$ cat src/rtl/tick_scheduler_if.sv
// Signal bundle between the stopwatch timebase and its surroundings.
// The slave side is the scheduler; the master side drives the switch inputs.
interface tick_scheduler_if;
    logic i_adj;
    logic i_pause;
    logic o_tick_2hz;
    logic o_tick_1hz;
    logic o_sel_tick;
    logic o_tick_refresh;
    logic o_blink;
    logic o_adj_mode;

    modport master (
        output i_adj,
        output i_pause,
        input  o_tick_2hz,
        input  o_tick_1hz,
        input  o_sel_tick,
        input  o_tick_refresh,
        input  o_blink,
        input  o_adj_mode
    );

    modport slave (
        input  i_adj,
        input  i_pause,
        output o_tick_2hz,
        output o_tick_1hz,
        output o_sel_tick,
        output o_tick_refresh,
        output o_blink,
        output o_adj_mode
    );
endinterface

$ cat src/rtl/tick_scheduler.sv
// Stopwatch timebase: 2 Hz / 1 Hz / refresh clock-enable pulses plus a
// count enable whose rate switches between 1 Hz and 2 Hz only on 2 Hz ticks.
module tick_scheduler #(
    parameter int DIV_2HZ     = 50_000_000,
    parameter int DIV_REFRESH = 200_000
) (
    input  logic             clk,
    input  logic             rst,
    tick_scheduler_if.slave  bus
);
    localparam int W2 = (DIV_2HZ > 1) ? $clog2(DIV_2HZ) : 1;
    localparam int WR = (DIV_REFRESH > 1) ? $clog2(DIV_REFRESH) : 1;

    typedef enum logic {NORMAL = 1'b0, ADJUST = 1'b1} modeState_t;

    logic          r_adjMeta, r_adjS;
    logic          r_pauseMeta, r_pauseS;
    logic [W2-1:0] r_cnt2;
    logic [WR-1:0] r_cntr;
    logic          r_phase;
    logic          r_tick2hz, r_tick1hz, r_selTick, r_tickRefresh;
    modeState_t    r_state, w_nextState;
    logic          w_wrap2, w_wrapR, w_adjMode;

    assign w_wrap2 = (r_cnt2 == W2'(DIV_2HZ - 1));
    assign w_wrapR = (r_cntr == WR'(DIV_REFRESH - 1));

    always_ff @(posedge clk or posedge rst) begin
        if (rst) begin
            r_adjMeta   <= 1'b0;
            r_adjS      <= 1'b0;
            r_pauseMeta <= 1'b0;
            r_pauseS    <= 1'b0;
        end else begin
            r_adjMeta   <= bus.i_adj;
            r_adjS      <= r_adjMeta;
            r_pauseMeta <= bus.i_pause;
            r_pauseS    <= r_pauseMeta;
        end
    end

    // sel_tick uses the mode and phase from before this edge's update
    always_ff @(posedge clk or posedge rst) begin
        if (rst) begin
            r_cnt2    <= '0;
            r_phase   <= 1'b0;
            r_tick2hz <= 1'b0;
            r_tick1hz <= 1'b0;
            r_selTick <= 1'b0;
        end else if (w_wrap2) begin
            r_cnt2    <= '0;
            r_phase   <= ~r_phase;
            r_tick2hz <= 1'b1;
            r_tick1hz <= r_phase;
            r_selTick <= ~r_pauseS & (w_adjMode | r_phase);
        end else begin
            r_cnt2    <= r_cnt2 + 1'b1;
            r_tick2hz <= 1'b0;
            r_tick1hz <= 1'b0;
            r_selTick <= 1'b0;
        end
    end

    always_ff @(posedge clk or posedge rst) begin
        if (rst) begin
            r_cntr        <= '0;
            r_tickRefresh <= 1'b0;
        end else if (w_wrapR) begin
            r_cntr        <= '0;
            r_tickRefresh <= 1'b1;
        end else begin
            r_cntr        <= r_cntr + 1'b1;
            r_tickRefresh <= 1'b0;
        end
    end

    always_ff @(posedge clk or posedge rst) begin
        if (rst) begin
            r_state <= NORMAL;
        end else begin
            r_state <= w_nextState;
        end
    end

    // Mode is only resampled on 2 Hz tick edges
    always_comb begin
        w_nextState = r_state;
        if (w_wrap2) begin
            w_nextState = r_adjS ? ADJUST : NORMAL;
        end
    end

    always_comb begin
        w_adjMode = (r_state == ADJUST);
    end

    assign bus.o_tick_2hz     = r_tick2hz;
    assign bus.o_tick_1hz     = r_tick1hz;
    assign bus.o_sel_tick     = r_selTick;
    assign bus.o_tick_refresh = r_tickRefresh;
    assign bus.o_blink        = r_phase;
    assign bus.o_adj_mode     = w_adjMode;
endmodule

$ cat src/flat_wrapper.sv
// flat-port wrapper written by rule: the top's interface ports become plain ports
module tick_scheduler_flat 
#(
    parameter int DIV_2HZ     = 50_000_000,
    parameter int DIV_REFRESH = 200_000
)
  (clk, rst, bus_i_adj, bus_i_pause, bus_o_tick_2hz, bus_o_tick_1hz, bus_o_sel_tick, bus_o_tick_refresh, bus_o_blink, bus_o_adj_mode);
  tick_scheduler_if bus_i ();
  input  logic clk;
  input  logic rst;
  input wire logic [$bits(bus_i.i_adj)-1:0] bus_i_adj;
  input wire logic [$bits(bus_i.i_pause)-1:0] bus_i_pause;
  output wire logic [$bits(bus_i.o_tick_2hz)-1:0] bus_o_tick_2hz;
  output wire logic [$bits(bus_i.o_tick_1hz)-1:0] bus_o_tick_1hz;
  output wire logic [$bits(bus_i.o_sel_tick)-1:0] bus_o_sel_tick;
  output wire logic [$bits(bus_i.o_tick_refresh)-1:0] bus_o_tick_refresh;
  output wire logic [$bits(bus_i.o_blink)-1:0] bus_o_blink;
  output wire logic [$bits(bus_i.o_adj_mode)-1:0] bus_o_adj_mode;
  assign bus_i.i_adj = bus_i_adj;
  assign bus_i.i_pause = bus_i_pause;
  assign bus_o_tick_2hz = bus_i.o_tick_2hz;
  assign bus_o_tick_1hz = bus_i.o_tick_1hz;
  assign bus_o_sel_tick = bus_i.o_sel_tick;
  assign bus_o_tick_refresh = bus_i.o_tick_refresh;
  assign bus_o_blink = bus_i.o_blink;
  assign bus_o_adj_mode = bus_i.o_adj_mode;
  tick_scheduler #(.DIV_2HZ(DIV_2HZ), .DIV_REFRESH(DIV_REFRESH)) u_core (.clk(clk), .rst(rst), .bus(bus_i));
endmodule
$ cat config.mk
export PLATFORM = ihp-sg13g2
export DESIGN_NAME = tick_scheduler_flat
export DESIGN_NICKNAME = d
export VERILOG_FILES = /design/src/rtl/tick_scheduler_if.sv /design/src/rtl/tick_scheduler.sv /design/src/flat_wrapper.sv
export SDC_FILE = /design/constraint.sdc
export NUM_CORES = 1
export LEC_CHECK = 0
export BUFFER_PORTS_ARGS = -buffer_cell sg13g2_buf_4
export CAP_MARGIN = 20
export CORE_ASPECT_RATIO = 0.9
export CORE_MARGIN = 24
export CORE_UTILIZATION = 50
export CTS_CLUSTER_DIAMETER = 60
export DETAILED_ROUTE_END_ITERATION = 8
export PLACE_DENSITY = 0.74
export SKIP_CTS_REPAIR_TIMING = 1
export SLEW_MARGIN = 40
export SYNTH_ARGS = -nofsm -noshare
export SYNTH_HDL_FRONTEND = slang
export SYNTH_SLANG_ARGS = --single-unit
$ cat constraint.sdc
create_clock -name clk -period 2.15 [get_ports clk]
set_clock_uncertainty 0.2 [all_clocks]
set_input_delay 0.215 -clock clk [delete_from_list [all_inputs] [get_ports clk]]
set_output_delay 0.215 -clock clk [all_outputs]
set_load 0.1 [all_outputs]
==> impl_metrics.ini, run 1 <==
[floorplanning]
io-pin-count = 10
taps = 0
rows = 22
die-area_sq_mm = 0.01969
start_util = 0.5279
core-area_sq_mm = 0.008063
fp.dieH_um = 135.5
die_w_um = 145.3

[synthesis]
netlist_area_sq_mm = 0.004257
synth_compound_area_frac = 0.006394
synth_most_common_cell = dfrbpq_1
yosys.area.top_type_share = 0.6215
yosysWarnings = 1
syn_avg_cell_area_sq_um = 21.18
synth-main-ff-cell = dfrbpq_1
synth_comb_area_leader = simple AND/OR/NAND/NOR gates
synth_xor_area_frac = 0.1398
ys_ff_latch = 54
synth.area.mux_share = 0.004263
yosysTopAreaCell = dfrbpq_1
synth_common_cells = dfrbpq_1, xor2_1, nor2_1
synthDistinctLibCells = 24
yosys.area_share.simple = 0.2080
synth_cells = 201
synthTopCellsByArea = dfrbpq_1, xor2_1, xnor2_1
synth-seq-area-share = 0.6215
syn_nets = 205

[global_routing]
grtUsageTotal = 0.03922
grt_use_metal3 = 0.06149
grt_overflow = 0
antenna_found_initial = 0
grt_pass1_wl_um = 8863
grt_util_metal2 = 0.1007
grt_max_degree = 9
grt.busiest_layer = Metal2
gr-usage-metal4 = 0
grt_pass1_vias = 1546

[finish]
regArea_sq_mm = 0.002645
multi_input_area_sq_mm = 0.001526
fill_cells = 417
layout-drive-gt1-share = 0.1004
finalNetCount = 233
diodes = 0
syn_to_final_growth_pct = 7.587
final_util = 0.5680

[routing]
dr_wl_metal3_um = 2204
finalWirelength_um = 5079
antenna_left = 0
drt_first_iter_violations = 67
routed_via_density = 6.275
wl_metal2_um = 2839
wl_metal4_um = 36
vias = 1437
drc = 0
dr.pass1.iters = 4
wl_per_cell_um = 22.18

[status]
failed_checks = negative hold slack
outcome = complete, but fails checks

[sta]
drv_fanout = 0
holdWs_ps = -2.245
period_minus_slack_ps = 1673
fmax_mhz = 597.6
finalCritPeriodShare = 0.7782
final-hold-violation-count = 2
max-slew-margin-rel = 0.8535
setup_viol = 0
rsz0062_at_grt = no
tns_ps = 0
worstMarginPinSlew_ps = 367.2
maxSlewViolCount = 0

[placed_design]
place_congestion = 0.4564
hpwl_um = 3664
port_buffers = 9

[worst_setup_path]
path_max_fanout = 7
worstPathArrival_ps = 1590
critPathSlowestCell = dfrbpq_1
path_cells = nand4_1, nor4_1, and4_1, and2_1, buf_1, buf_1, nor2_1
worstPathRequired_ps = 2070
cpLargestDelayFamily = simple AND/OR/NAND/NOR gates
cpPeakStageDelay_ps = 240
path_class = register to register
crit_buf_inv = 2
cp-end-kind = register
cp-start-kind = register
path_common_cell = buf_1

[cts]
clockBufferDepth = 2
htree_levels = 3
clk_latency_ps = 230
cts_root_buf = buf_4
cts_tree = built
cts_sinks = 54
cts_buffers = 9
clk_pin_slew_worst_paths_ps = 50

[power]
irDropWorstVdd_uv = 1619
pwr_density_cell_mw_per_mm2 = 375.7
p_leak_nw = 240.0

[run]
drv_cap = 0

[worst_hold_path]
min_path_type = register to register
## routing by layer
layer   vias to the layer above  share of wire
Metal5                        -              0
Metal3                       14           0.43
Metal4                        0         0.0071
Metal1                      783              -
Metal2                      640           0.56
## per-stage QoR
| step | cells | hold WS [ps] | setup WS [ps] | power (W) | area [sq um] |
|---|---|---|---|---|---|
| finish | 229 | -2.245 | 476.8 | 0.001721 | 4580 |
| global route | 229 | 1.399 | 306.1 | 0.001764 | 4580 |
| CTS | 227 | -141.3 | 461.3 | 0.001729 | 4547 |
| detailed placement | 216 | -14.14 | 485.7 | 0.001377 | 4405 |
| global placement | 216 | -15.23 | 496.9 | 0.001376 | 4405 |
| floorplan | 201 | -16.42 | 581.4 | 0.001369 | 4257 |
## where the power goes
group,internal [W],switching [W]
combinational,0.00000691,0.0000137
clock,0.000157,0.000203
sequential,0.00134,0.000000418
total,0.00150,0.000217
## logic make-up (layout without fill, tap and decap cells)
family | after synthesis | after routing
AO/OA/AOI/OAI | 3 | 3
XOR/XNOR | 41 | 41
buffers and inverters | 9 | 37
flip-flops | 54 | 54
multiplexers | 1 | 1
AND/OR/NAND/NOR | 93 | 93
## cell usage in the layout, fill, tap and decap left out
cell type,instances
nor3_1,2
o21ai_1,3
and3_1,2
inv_1,6
nand3b_1,1
nand3_1,14
nor2_2,2
nand2_1,17
nand2b_1,2
buf_4,18
and4_1,7
nor4_2,2
nor4_1,4
xnor2_1,18
buf_2,1
mux2_1,1
nor2b_1,3
buf_1,10
dfrbpq_1,54
dlygate4sd3_1,2
and2_1,6
nand4_1,12
nor2_1,19
xor2_1,23
## cell type report
type	instances	area share
Clock inverter	2	0.002377
Inverter	4	0.004754
Clock buffer	9	0.02853
Sequential cell	54	0.5777
Timing Repair Buffer	22	0.05349
Multi-Input combinational cell	138	0.3332
## sequential cells by signal, indices dropped and copies added (netlist names)
signal,cells
u_core.r_cnt2,26
u_core.bus.o_sel_tick,1
u_core.bus.o_blink,1
u_core.r_pauseMeta,1
u_core.bus.o_tick_2hz,1
u_core.r_adjMeta,1
u_core.bus.o_tick_1hz,1
u_core.r_adjS,1
u_core.bus.o_tick_refresh,1
u_core.r_cntr,18
u_core.bus.o_adj_mode,1
u_core.r_pauseS,1
## worst paths after layout
| path | slack [ps] | endpoint | from | cells after the start |
|---|---|---|---|---|
| min reg2reg | -2 | u_core.r_pauseS | u_core.r_pauseMeta | 0 |
| min | -2 | u_core.r_pauseS | u_core.r_pauseMeta | 0 |
| max in group asynchronous | 1120 | u_core.r_cnt2[25] | rst | 4 |
| max reg2reg | 480 | u_core.r_cnt2[21] | u_core.r_cnt2[13] | 7 |
| min in group asynchronous | 90 | u_core.r_cntr[2] | rst | 2 |
| max | 480 | u_core.r_cnt2[21] | u_core.r_cnt2[13] | 7 |
Note: power is estimated with default switching activity, not from simulation.
==> run 2, diff against run 1 <==
Settings changed: PLACE_DENSITY 0.74 to 0.77.
Clock period 2.15 ns to 1.53 ns, I/O delays scaled along.
==> run 2 against run 1 <==
Against the previous run:
- the run still ends with negative hold slack unresolved
- sequential share of layout area shrank 2.1 points
- via count rose by 0.56%
- wire length up 5.1%
- critical path depth fell by 2
- critical endpoint is now u_core.r_cnt2[11]
==> impl_metrics.ini, run 2 (synthesis results as in run 1) <==
[floorplanning]
core-area_sq_mm = 0.008063
rows = 22
die-area_sq_mm = 0.01969
fp.dieH_um = 135.5
taps = 0
start_util = 0.5279
io-pin-count = 10
die_w_um = 145.3

[finish]
regMostFlops = u_core.r_cnt2
largest_reg_flops = 26
finalNetCount = 252
final_common_cell = dfrbpq_1
syn_to_final_growth_pct = 11.55
final_cell_mix = dfrbpq_1, xor2_1, buf_1
final_util = 0.5889
diodes = 0
reg_top3 = u_core.r_cnt2 x26, u_core.r_cntr x18
layout-drive-gt1-share = 0.1290
fill_cells = 392

[sta]
drv_fanout = 0
max-slew-margin-rel = 0.8929
finalCritPeriodShare = 0.9159
period_minus_slack_ps = 1401
fmax_mhz = 713.6
holdWs_ps = -3.833
worstMarginPinSlew_ps = 268.6
final-hold-violation-count = 2
final.setup.worst_slack_ps = 128.7
maxSlewViolCount = 0
setup_viol = 0

[worst_hold_path]
min_path_type = register to register
whs_path_depth = 0

[cts]
cts_tree = built
cts_buffers = 9
cts_sinks = 54
htree_levels = 3
clockBufferDepth = 2
clk_latency_ps = 230
clk_pin_slew_worst_paths_ps = 50
cts_root_buf = buf_4

[placed_design]
port_buffers = 9
hpwl_um = 3836
place_congestion = 0.4563
place_ws_ps = 43.94

[power]
irDropWorstVdd_uv = 5012
p_leak_nw = 235.8
pwr_density_cell_mw_per_mm2 = 509.4

[routing]
wl_per_cell_um = 21.53
antenna_left = 0
vias = 1445
drt_first_iter_violations = 80
finalWirelength_um = 5340
drc = 0
routed_via_density = 5.827
dr.pass1.iters = 4

[worst_setup_path]
path_max_fanout = 5
worstPathRequired_ps = 1440
worstRegToRegCells = 5
cp-end-kind = register
worstPathArrival_ps = 1310
path_class = register to register
cp-start-kind = register

[status]
outcome = complete, but fails checks
failed_checks = negative hold slack

[global_routing]
grt_pass1_wl_um = 9036
grt_overflow = 0
antenna_found_initial = 0
grtUsageTotal = 0.04044
grt_max_degree = 9
grt_pass1_vias = 1522

[run]
drv_cap = 0
==> run 2: cell type report <==
class / instances / area (sq um) / share of cell area
Multi-Input combinational cell: 138 / 1528 / 0.3217
Sequential cell: 54 / 2645 / 0.5571
Clock buffer: 9 / 130.6 / 0.02751
Timing Repair Buffer: 41 / 411.9 / 0.08674
Clock inverter: 2 / 10.89 / 0.002293
Inverter: 4 / 21.77 / 0.004585
==> run 2: routing by layer <==
layer	share of wire	wire length, um	GRT usage	vias to the layer above
Metal4	0.0019	10	0	0
Metal5	0	0	0	-
Metal1	-	-	-	817
Metal3	0.43	2286	0.06272	2
Metal2	0.57	3043	0.1048	626
==> run 2: power breakdown <==
group	switching (W)	total [W]	internal, W
logic	0.0000197	0.0000332	0.0000135
clock network	0.000282	0.000503	0.000221
registers	0.000000604	0.00188	0.00188
==> run 2: worst max-delay path: stages (launching register included) <==
cell and delay [ps]:
dfrbpq_1 230, nand4_1 160, buf_2 140, nor3_1 250, nor2b_1 190, xor2_1 110
==> run 2: stage by stage <==
| stage | instances | total power [W] | hold WS, ps | area, sq um | TNS [ps] |
|---|---|---|---|---|---|
| floorplan | 201 | 0.001923 | -16.42 | 4257 | 0 |
| global placement | 227 | 0.001939 | -14.92 | 4507 | 0 |
| detailed placement | 227 | 0.001939 | -14.96 | 4507 | 0 |
| CTS | 238 | 0.002430 | -202.9 | 4648 | 0 |
| global route | 248 | 0.002481 | 2.414 | 4748 | -0.5267 |
| finish | 248 | 0.002419 | -3.833 | 4748 | 0 |
==> run 2: path summary, 6_finish.rpt <==
check | startpoint | to | slack (ps)
max | u_core.r_cnt2[0] | u_core.r_cnt2[11] | 130
min | u_core.r_pauseMeta | u_core.r_pauseS | -4
max reg2reg | u_core.r_cnt2[0] | u_core.r_cnt2[11] | 130
min reg2reg | u_core.r_pauseMeta | u_core.r_pauseS | -4
max in group asynchronous | rst | u_core.r_cnt2[5] | 720
min in group asynchronous | rst | u_core.r_cnt2[2] | 70
==> run 3, diff against run 2 <==
Settings changed: PLACE_DENSITY 0.77 to 0.73.
==> run 3 against run 2 <==
Against the previous run:
- via count down 1.9%
- count of clock-buffer cells in the layout unchanged
- cell count is 2.8% lower
- combinational power is 10% lower
- the run still ends with negative hold slack unresolved
- register-to-register slack about the same
- largest cell class unchanged
- highest routed layer unchanged
- global-route usage decreased by 0.15 points
- largest power group unchanged
==> impl_metrics.ini, run 3 (synthesis results as in run 1) <==
[worst_setup_path]
worstPathArrival_ps = 1300
path_max_fanout = 8
cp-start-kind = register
path_class = register to register
worstPathRequired_ps = 1440
cp-end-kind = register

[floorplanning]
core-area_sq_mm = 0.008063
die_w_um = 145.3
rows = 22
start_util = 0.5279
io-pin-count = 10
taps = 0
die-area_sq_mm = 0.01969
fp.dieH_um = 135.5

[routing]
wl_per_cell_um = 21.39
vias = 1417
drt_first_iter_violations = 77
dr.pass1.iters = 4
routed_via_density = 5.880
drc = 0
antenna_left = 0
finalWirelength_um = 5155

[sta]
maxSlewViolCount = 0
tns_ps = 0
rsz0062_at_grt = no
fmax_mhz = 720.3
max-slew-margin-rel = 0.9116
drv_fanout = 0
holdWs_ps = -2.132
setup_viol = 0
period_minus_slack_ps = 1388
final-hold-violation-count = 1
finalCritPeriodShare = 0.9073
worstMarginPinSlew_ps = 221.6

[finish]
diodes = 0
final_common_cell = dfrbpq_1
reg_top3 = u_core.r_cnt2 x26, u_core.r_cntr x18
largest_reg_flops = 26
syn_to_final_growth_pct = 10.27
fill_cells = 393
regMostFlops = u_core.r_cnt2
final_cell_mix = dfrbpq_1, xor2_1, nor2_1
finalNetCount = 245
layout-drive-gt1-share = 0.1369
final_util = 0.5821

[global_routing]
grt_overflow = 0
antenna_found_initial = 0
grt_max_degree = 9
grtUsageTotal = 0.03896
grt_pass1_vias = 1486
grt_pass1_wl_um = 8611

[cts]
cts_root_buf = buf_4
cts_tree = built
cts_buffers = 9
cts_sinks = 54
htree_levels = 3
clk_pin_slew_worst_paths_ps = 50
clk_latency_ps = 230
clockBufferDepth = 2

[power]
irDropWorstVdd_uv = 2362
pwr_density_cell_mw_per_mm2 = 513.1
p_leak_nw = 239.0

[worst_hold_path]
min_path_type = register to register

[status]
outcome = complete, but fails checks
failed_checks = negative hold slack

[placed_design]
port_buffers = 9
hpwl_um = 3839
place_congestion = 0.4563

[run]
drv_cap = 0
## run 3: cell count changes in the layout (fill, tap and decap cells not counted)
cell / change
buf_2: +1
buf_1: -7
nor4_1: -1
buf_8: -1
nor4_2: +1
## run 3: critical path, stage by stage (launching register included)
cell	delay, ps
dfrbpq_1	230
nand4_1	160
buf_1	150
nor2_2	150
buf_1	130
nand3_1	80
xor2_1	110
nor2_1	60
## run 3: final cells by class
type                    count  area, sq um  share of cell area
clock buffers               9        130.6             0.02783
clock inverters             2        10.89            0.002319
inverters                   4        21.77            0.004639
multi-input cells         138         1539              0.3278
flip-flops and latches     54         2645              0.5636
repair buffers             34        346.6             0.07383
## run 3: where the power goes
part           switching (W)  internal [W]
Clock               0.000274      0.000220
Sequential       0.000000577       0.00188
Combinational      0.0000186     0.0000112
Total               0.000294       0.00211
## run 3: layer usage
layer	vias to the layer above	GRT usage	wire length [um]
Metal1	808	-	-
Metal2	599	0.09926	3025
Metal3	10	0.06166	2090
Metal4	0	0	39
Metal5	-	0	0
## run 3: worst paths after layout
kind / from / endpoint / slack, ps / depth (start not counted)
worst max-delay path: u_core.r_cnt2[1] / u_core.r_cnt2[23] / 140 / 7
worst min-delay path: u_core.r_pauseMeta / u_core.r_pauseS / -2 / 0
worst max register to register: u_core.r_cnt2[1] / u_core.r_cnt2[23] / 140 / 7
worst min register to register: u_core.r_pauseMeta / u_core.r_pauseS / -2 / 0
max in group asynchronous: rst / u_core.r_adjS / 730 / 4
min in group asynchronous: rst / u_core.r_cnt2[7] / 50 / 2
## run 3: through the flow
step,cell area (sq um),total power [W],hold slack (ps),setup slack (ps),cells
3_5_place_dp,4480,0.001936,-11.94,88.14,225
2_1_floorplan,4257,0.001923,-16.42,23.35,201
6_report,4694,0.002408,-2.132,141.8,241
3_3_place_gp,4480,0.001935,-14.76,129.1,225
4_1_cts,4621,0.002428,-205.1,68.87,236
5_1_grt,4694,0.002482,6.841,17.76,241
